$ cat src/rtl/dkong_obj_linebuf.sv
// Double-buffered object line buffer feeding the colour-palette stage.
//
// The sprite engine writes the next scanline into the write bank while the current scanline
// is read out of the read bank at the 6 MHz pixel rate. Every location is cleared as it is read.
// Object bits [1:0]==0 mean transparent. The first opaque pixel written to an x position wins,
// and later opaque writes to that position are dropped.
//
// Ports:
//   CLK_24M       system clock
//   W_1EF_RST     asynchronous active-low reset
//   CLK_6M_EN     pixel-rate enable, one CLK_24M cycle in four
//   I_LINE_START  swap banks (sampled on CLK_6M_EN)
//   I_WR_EN       object pixel write request (sampled on CLK_6M_EN)
//   I_WR_X        write x position
//   I_WR_D        write pixel {colour[3:0], pixel[1:0]}
//   I_RD_EN       active-display readout (sampled on CLK_6M_EN)
//   I_RD_X        horizontal pixel counter
//   I_FLIP        screen flip; the read address is ~I_RD_X when set
//   O_OBJ_D       object pixel to the palette stage, one pixel of latency
//   O_INIT_BUSY   high while the post-reset clear sweep runs
module dkong_obj_linebuf #(
  parameter int unsigned ADDR_W     = 8,
  parameter int unsigned DATA_W     = 6,
  parameter bit          INIT_CLEAR = 1'b1
) (
  input  logic              CLK_24M,
  input  logic              W_1EF_RST,
  input  logic              CLK_6M_EN,
  input  logic              I_LINE_START,
  input  logic              I_WR_EN,
  input  logic [ADDR_W-1:0] I_WR_X,
  input  logic [DATA_W-1:0] I_WR_D,
  input  logic              I_RD_EN,
  input  logic [ADDR_W-1:0] I_RD_X,
  input  logic              I_FLIP,
  output logic [DATA_W-1:0] O_OBJ_D,
  output logic              O_INIT_BUSY
);

  localparam int unsigned DEPTH = 2 ** ADDR_W;

  // Control state
  logic              bank_q;
  logic              busy_q;
  logic [ADDR_W-1:0] sweep_q;

  // Write pipeline: p1 = read the old contents, p2 = conditional commit
  logic              wr_p1_q, wr_p2_q;
  logic [ADDR_W-1:0] wr_addr_q;
  logic [DATA_W-1:0] wr_data_q;
  logic              wr_bank_q;

  // Read pipeline: p1 = read, p2 = capture value and clear the location
  logic              rd_p1_q, rd_p2_q;
  logic [ADDR_W-1:0] rd_addr_q;
  logic              rd_bank_q;
  logic [DATA_W-1:0] rd_val_q;
  logic [DATA_W-1:0] obj_q;

  // Per-bank single-port RAM interface
  logic [ADDR_W-1:0] bank_addr [2];
  logic              bank_we   [2];
  logic [DATA_W-1:0] bank_wd   [2];
  logic [DATA_W-1:0] bank_rd   [2];

  logic wr_commit;
  assign wr_commit = wr_p2_q && (bank_rd[wr_bank_q][1:0] == 2'b00);

  // Writes and reads always target opposite banks, so each bank needs only one port.
  always_comb begin
    for (int b = 0; b < 2; b++) begin
      bank_addr[b] = '0;
      bank_we[b]   = 1'b0;
      bank_wd[b]   = '0;
      if (busy_q) begin
        bank_addr[b] = sweep_q;
        bank_we[b]   = 1'b1;
      end else if ((wr_p1_q || wr_p2_q) && (wr_bank_q == b[0])) begin
        bank_addr[b] = wr_addr_q;
        bank_we[b]   = wr_commit;
        bank_wd[b]   = wr_data_q;
      end else if ((rd_p1_q || rd_p2_q) && (rd_bank_q == b[0])) begin
        bank_addr[b] = rd_addr_q;
        bank_we[b]   = rd_p2_q;
      end
    end
  end

  // The RAM contents are not reset; the init sweep clears them instead.
  for (genvar g = 0; g < 2; g++) begin : g_bank
    logic [DATA_W-1:0] mem [DEPTH];
    logic [DATA_W-1:0] rd_q;

    always_ff @(posedge CLK_24M) begin
      if (bank_we[g]) begin
        mem[bank_addr[g]] <= bank_wd[g];
      end
      rd_q <= mem[bank_addr[g]];
    end

    assign bank_rd[g] = rd_q;
  end

  always_ff @(posedge CLK_24M or negedge W_1EF_RST) begin
    if (!W_1EF_RST) begin
      bank_q    <= 1'b0;
      busy_q    <= INIT_CLEAR;
      sweep_q   <= '0;
      wr_p1_q   <= 1'b0;
      wr_p2_q   <= 1'b0;
      wr_addr_q <= '0;
      wr_data_q <= '0;
      wr_bank_q <= 1'b0;
      rd_p1_q   <= 1'b0;
      rd_p2_q   <= 1'b0;
      rd_addr_q <= '0;
      rd_bank_q <= 1'b1;
      rd_val_q  <= '0;
      obj_q     <= '0;
    end else begin
      wr_p1_q <= 1'b0;
      wr_p2_q <= wr_p1_q;
      rd_p1_q <= 1'b0;
      rd_p2_q <= rd_p1_q;

      if (busy_q) begin
        sweep_q <= sweep_q + 1'b1;
        if (sweep_q == '1) begin
          busy_q <= 1'b0;
        end
      end else if (CLK_6M_EN) begin
        // Operations sampled on this enable use the old bank; the swap applies from the next.
        if (I_LINE_START) begin
          bank_q <= ~bank_q;
        end
        // Transparent requests never need to touch the RAM.
        if (I_WR_EN && (I_WR_D[1:0] != 2'b00)) begin
          wr_p1_q   <= 1'b1;
          wr_addr_q <= I_WR_X;
          wr_data_q <= I_WR_D;
          wr_bank_q <= bank_q;
        end
        if (I_RD_EN) begin
          rd_p1_q   <= 1'b1;
          rd_addr_q <= I_FLIP ? ~I_RD_X : I_RD_X;
        end
        rd_bank_q <= ~bank_q;
        // Present the previous pixel's value; the slot stays 0 unless a read fills it.
        obj_q    <= rd_val_q;
        rd_val_q <= '0;
      end

      if (rd_p2_q) begin
        rd_val_q <= bank_rd[rd_bank_q];
      end
    end
  end

  assign O_OBJ_D     = obj_q;
  assign O_INIT_BUSY = busy_q;

endmodule

$ cat config.mk
export PLATFORM = ihp-sg13g2
export DESIGN_NAME = dkong_obj_linebuf
export DESIGN_NICKNAME = d
export VERILOG_FILES = /design/src/rtl/dkong_obj_linebuf.sv
export SDC_FILE = /design/constraint.sdc
export NUM_CORES = 2
export LEC_CHECK = 0
export BUFFER_PORTS_ARGS = -buffer_cell sg13g2_buf_2
export CORE_ASPECT_RATIO = 1.4
export CORE_MARGIN = 35
export CORE_UTILIZATION = 43
export DETAILED_ROUTE_END_ITERATION = 8
export GPL_ROUTABILITY_DRIVEN = 0
export PLACE_DENSITY = 0.56
export SLEW_MARGIN = 30
export SYNTH_ARGS = -nofsm -noshare
export SYNTH_HDL_FRONTEND = slang
export SYNTH_SLANG_ARGS = --single-unit
$ cat constraint.sdc
create_clock -name CLK_24M -period 5.3 [get_ports CLK_24M]
set_clock_uncertainty 0.1 [all_clocks]
set_input_delay 1.06 -clock CLK_24M [delete_from_list [all_inputs] [get_ports CLK_24M]]
set_output_delay 1.06 -clock CLK_24M [all_outputs]
set_load 0.01 [all_outputs]
* Yosys cells after proc, flatten, opt, wreduce, memory -nomap -nowiden
Memory sizes are Yosys's and may differ from the RTL's. A register that Yosys moved wholly into a read port is not among the register bits.
Cells that the tools add are included.
** Cells by class
- Add/sub/neg operators :: 1
- Multipliers :: 0
- Divide/modulo/power cells :: 0
- $lt $le $gt $ge :: 2
- Equality and inequality tests :: 2
- Shifts and indexed selects :: 0
- Mux-type cells :: 38
- Bitwise logic cells :: 7
- Reductions and logical operators :: 16
** Operator list (count)
- $mux 6 :: 10
- $mux 8 :: 7
- $mux 1 :: 18
- $reduce_and 3->1 :: 3
- $add 8x1->8 const B :: 1
- $eq 8x8->1 const B :: 1
- $not 8->8 :: 1
- $logic_and 1x1->1 :: 6
- $mux 2 :: 3
- $ge 2x2->1 const B :: 2
- $not 1->1 :: 4
- $not 1->2 :: 2
- $reduce_and 2->1 :: 2
- $reduce_bool 2->1 :: 2
- $logic_not 2->1 :: 1
- $logic_or 1x1->1 :: 2
- $ne 2x1->1 const B :: 1
** Word-level totals
- Register bits after elaboration :: 50
- Latch bits :: 0
- RAM bits :: 3072
- Bits in read-only memories :: 0
- Bits of input ports :: 29
- Output and inout port bits :: 7
- Logic and storage cells :: 82
- Memories kept :: 2
** Memories
- g_bank[0].mem :: depth 256, width 6, rd ports 1, clocked after Yosys merged registers in 1, wr ports 1, line 91 : logic [DATA_W-1:0] mem [DEPTH];
- g_bank[1].mem :: depth 256, width 6, rd ports 1, clocked after Yosys merged registers in 1, wr ports 1, line 91

* Logic depth before layout (Yosys ltp)
- Depth after elaboration :: 10
- Mapped depth :: 17
- Depth with buffers taken out :: 9

* Least setup slack after synthesis
Ideal clock, no wire load.
- Kind :: in2reg
- From :: in CLK_6M_EN
- To :: reg wr_data_q[0]
- Setup time :: 122 ps
- Data arrival time :: 1731 ps
- Data required time :: 5078 ps
- Setup slack :: 3348 ps
- Cell stages on the path :: 6
- Path buffers :: 3
- Cell sequence :: nand2_1 -> buf_1 -> nor2_1 -> buf_1 -> buf_1 -> mux2_1
** On the way
- Cells in the longest elaborated chain, start to end :: 1
** Ends and longest elaborated chain
- start, declared :: line 28 : input logic CLK_6M_EN,
- $reduce_and 3->1 (no source line)
- end signal, assigned :: line 112 : wr_data_q <= '0;
- end signal, assigned :: line 140 : wr_data_q <= I_WR_D;
- end, declared :: line 50 : logic [DATA_W-1:0] wr_data_q;
Every way passes these cells.
A chain may end at the register's enable or synchronous reset.

* Final worst setup path
- From :: reg busy_q (netlist: O_INIT_BUSY)
- To :: reg g_bank[0].rd_q[2] (read register of g_bank[0].mem)
** On the way
- Cells in the longest elaborated chain, start to end :: 1
** Ends and longest elaborated chain
- start, declared :: line 44 : logic busy_q;
- start signal, assigned :: line 107 : busy_q <= INIT_CLEAR;
- start signal, assigned :: line 129 : busy_q <= 1'b0;
- $mux 8 :: line 75 : if (busy_q) begin
- end, declared :: line 92 : logic [DATA_W-1:0] rd_q;
Every way passes these cells.

==> flow_metrics.py <==
metrics = {
    "timing": {
        "finalCritPeriodShare_pct": 85.5,
        "fin_setup_tns_ns": 0,
        "setup_viol": 0,
        "drv_fanout": 2,
        "hold_viol": 0,
        "fin_crit_ns": 4.53,
        "slew_viol_final": 0,
        "rsz0062_at_grt": "false",
        "max_freq_ghz": 0.221,
        "maxSlewHeadroom_pct": 50.5,
        "tightest_slew_ns": 1.24,
    },
    "cts": {
        "cts_resized": 0,
        "clk_pin_slew_ns": 0.03,
        "ctsHoldBuffers": 0,
        "numCtsBuffers": 465,
        "cts_buffer_depth": 4,
        "cts.sinks": 3134,
        "cts_setup_buffers": 0,
        "insertion_delay_ns": 0.49,
        "clockRootBuffer": "buf_16",
        "cts_tree": "done",
        "cts.htree.levels": 6,
    },
    "synthesis": {
        "yosys.cell_types.count": 38,
        "synth_cells": 9868,
        "synth_ff_type": "dfrbpq_1",
        "synth.avg_cell_area_sq_um": 27.6,
        "ys_ff_latch": 3134,
        "seq_area_frac_synth_pct": 56.4,
        "mappedNetlistArea_sq_um": 272000,
        "yosysWarnings": 1,
    },
    "job": {
        "maxCapViolCount": 0,
    },
    "die": {
        "chipWidth_um": 742,
        "die_area_sq_um": 751000,
        "row_count": 248,
        "ios": 36,
        "core_sq_um": 630000,
        "die_height_mm": 1.01,
        "taps": 0,
        "start_util_pct": 43.2,
    },
    "cells_and_area": {
        "finalNetCount": 13200,
        "area_delta_synth_final_pct": 13.2,
        "final.fill_count": 33300,
        "final_area_sq_um": 308000,
        "drive_gt1_share_pct": 6.32,
    },
    "grt": {
        "grt_pass1_wl_mm": 846,
        "grt_max_degree": 9,
        "grt_use_total_pct": 9.91,
        "first_global_vias": 93600,
        "grt.overflow.total": 0,
        "antenna_found_initial": 37,
    },
    "critical_path": {
        "worstPathArrival_ns": 4.80,
        "path_cells": "buf_1 -> buf_1 -> buf_1 -> o21ai_1 -> o21ai_1 -> buf_2 -> buf_1 -> buf_1 -> mux4_1 -> a22oi_1 -> nand2_1 -> a22oi_1 -> nand4_1 -> or3_1",
        "cp_common_cell": "buf_1",
        "cpPeakStageDelay_ns": 0.85,
        "critPathMaxFanout": 8,
        "crit_family": "buffers and inverters",
        "critPathKind": "reg -> reg",
        "crit_buf_inv": 6,
        "required_ns": 5.57,
        "cp-end-kind": "register",
        "cp-start-kind": "register",
        "cpMaxStageDelayCell": "o21ai_1",
    },
    "drt": {
        "drtIter0Drc": 4988,
        "drc": 0,
        "drtPass1Iterations": 5,
        "antenna_left": 0,
        "routed-via-count": 86600,
        "wl_per_cell_um": 45.3,
        "wl_mm": 600,
        "post_drt_via_cell_ratio": 6.54,
    },
    "place": {
        "placed_area_sq_um": 284000,
        "hpwl_mm": 459,
        "portBuffers": 35,
    },
    "outcome": {
        "failed_checks": "max-fanout violations",
        "status": "complete, but fails checks",
    },
    "power_and_ir_drop": {
        "ir_worst_vdd_v": 0.00552,
        "p_leak_uw": 22.2,
        "p_per_area_nw_per_um2": 175,
    },
    "hold_path": {
        "hold_class": "reg -> reg",
    },
}
per-stage QoR:
step	power [uW]	instances	hold WS [ns]	utilization [%]	setup slack (ns)
floorplan	32500	13000	0.101	-	3.35
global placement	32500	12700	0.115	45.1	0.638
detailed placement	32500	12700	0.122	45.1	0.675
CTS	54000	13200	0.127	48.9	0.645
global route	55000	13200	0.134	48.9	0.463
finish	54000	13200	0.123	48.9	0.771
cell usage after synthesis (4+ instances only):
cell,count,share of area [%]
nor3_1,23,0.077
buf_1,377,1.0
o21ai_1,41,0.14
buf_16,46,0.77
mux4_1,773,11
and4_1,12,0.064
buf_8,173,1.5
nand4_1,24,0.096
buf_4,533,2.8
mux2_1,3094,21
nor2b_1,13,0.043
and2_1,45,0.15
nor4_2,8,0.064
nand2b_1,9,0.030
nand2_1,326,0.87
a221oi_1,19,0.10
dfrbpq_1,3134,56
a22oi_1,365,1.5
or3_1,4,0.019
buf_2,237,0.79
a21o_1,25,0.12
nor2_1,141,0.38
a21oi_1,150,0.50
nor3_2,8,0.048
nand2_2,42,0.17
nor2_2,108,0.43
inv_1,14,0.028
or2_1,23,0.077
nand3_1,48,0.16
nor4_1,27,0.11
xnor2_1,15,0.080
cells in the final DEF, fill, tap and decap left out, types with 45 or more instances in the layout:
| cell type | count |
|---|---|
| dfrbpq_1 | 3134 |
| buf_1 | 983 |
| nand2_1 | 326 |
| a21oi_1 | 150 |
| nand3_1 | 48 |
| tiehi | 3084 |
| buf_16 | 521 |
| mux2_1 | 3094 |
| buf_2 | 120 |
| and2_1 | 45 |
| nor2_2 | 108 |
| mux4_1 | 773 |
| nor2_1 | 141 |
| a22oi_1 | 365 |
logic make-up (layout without fill, tap and decap cells):
family          Yosys count  count (layout)  synth area share, %
xor+xnor                 17              17               0.0907
simple gates            866             866                 2.81
flops                  3134            3134                 56.4
buf+inv                1383            1667                 6.94
other cells               1            3090              0.00267
mux                    3867            3867                 31.4
compound gates          600             600                 2.31
state kept, by name, summed over array words and instances (netlist names):
name	cells
g_bank.mem	3072
g_bank.rd_q	12
rd_addr_q	8
sweep_q	8
wr_addr_q	8
O_OBJ_D	6
rd_val_q	6
wr_data_q	6
O_INIT_BUSY	1
bank_q	1
rd_bank_q	1
rd_p1_q	1
rd_p2_q	1
wr_bank_q	1
wr_p1_q	1
wr_p2_q	1
layer usage:
layer | share of wire [%] | wire (um) | track usage [%] | vias up
Metal5 | 0.040 | 241 | 0 | -
Metal1 | - | - | - | 42900
Metal4 | 3.3 | 20000 | 0.431 | 37
Metal2 | 57 | 339000 | 25.9 | 42100
Metal3 | 40 | 240000 | 14.4 | 1636
area by class of cell:
type	instances	area, sq um	area share [%]
inverters	17	102	0.0330
clock buffers	521	23600	7.67
multi-input cells	5350	99800	32.4
tie cells	3084	22400	7.26
diodes	6	32.7	0.0106
clock inverters	1	7.26	0.00236
repair buffers	1128	8630	2.80
flip-flops and latches	3134	154000	49.8
power by group:
part	switching (uW)	internal (uW)
Combinational	279	8.05
Clock	7420	14300
Sequential	0	32000
Total	7690	46300
path summary, 6_finish.rpt:
| check | start | end | slack (ns) | cells after the start |
|---|---|---|---|---|
| max reg2reg | O_INIT_BUSY | g_bank[0].rd_q[2] | 0.77 | 14 |
| min reg2reg | rd_p1_q | rd_p2_q | 0.12 | 0 |
| max in group asynchronous | W_1EF_RST | wr_bank_q | 3.62 | 4 |
| min in group asynchronous | W_1EF_RST | sweep_q[6] | 0.74 | 1 |
| min | rd_p1_q | rd_p2_q | 0.12 | 0 |
| max | O_INIT_BUSY | g_bank[0].rd_q[2] | 0.77 | 14 |
No activity file was read; power rests on OpenSTA's default activity.
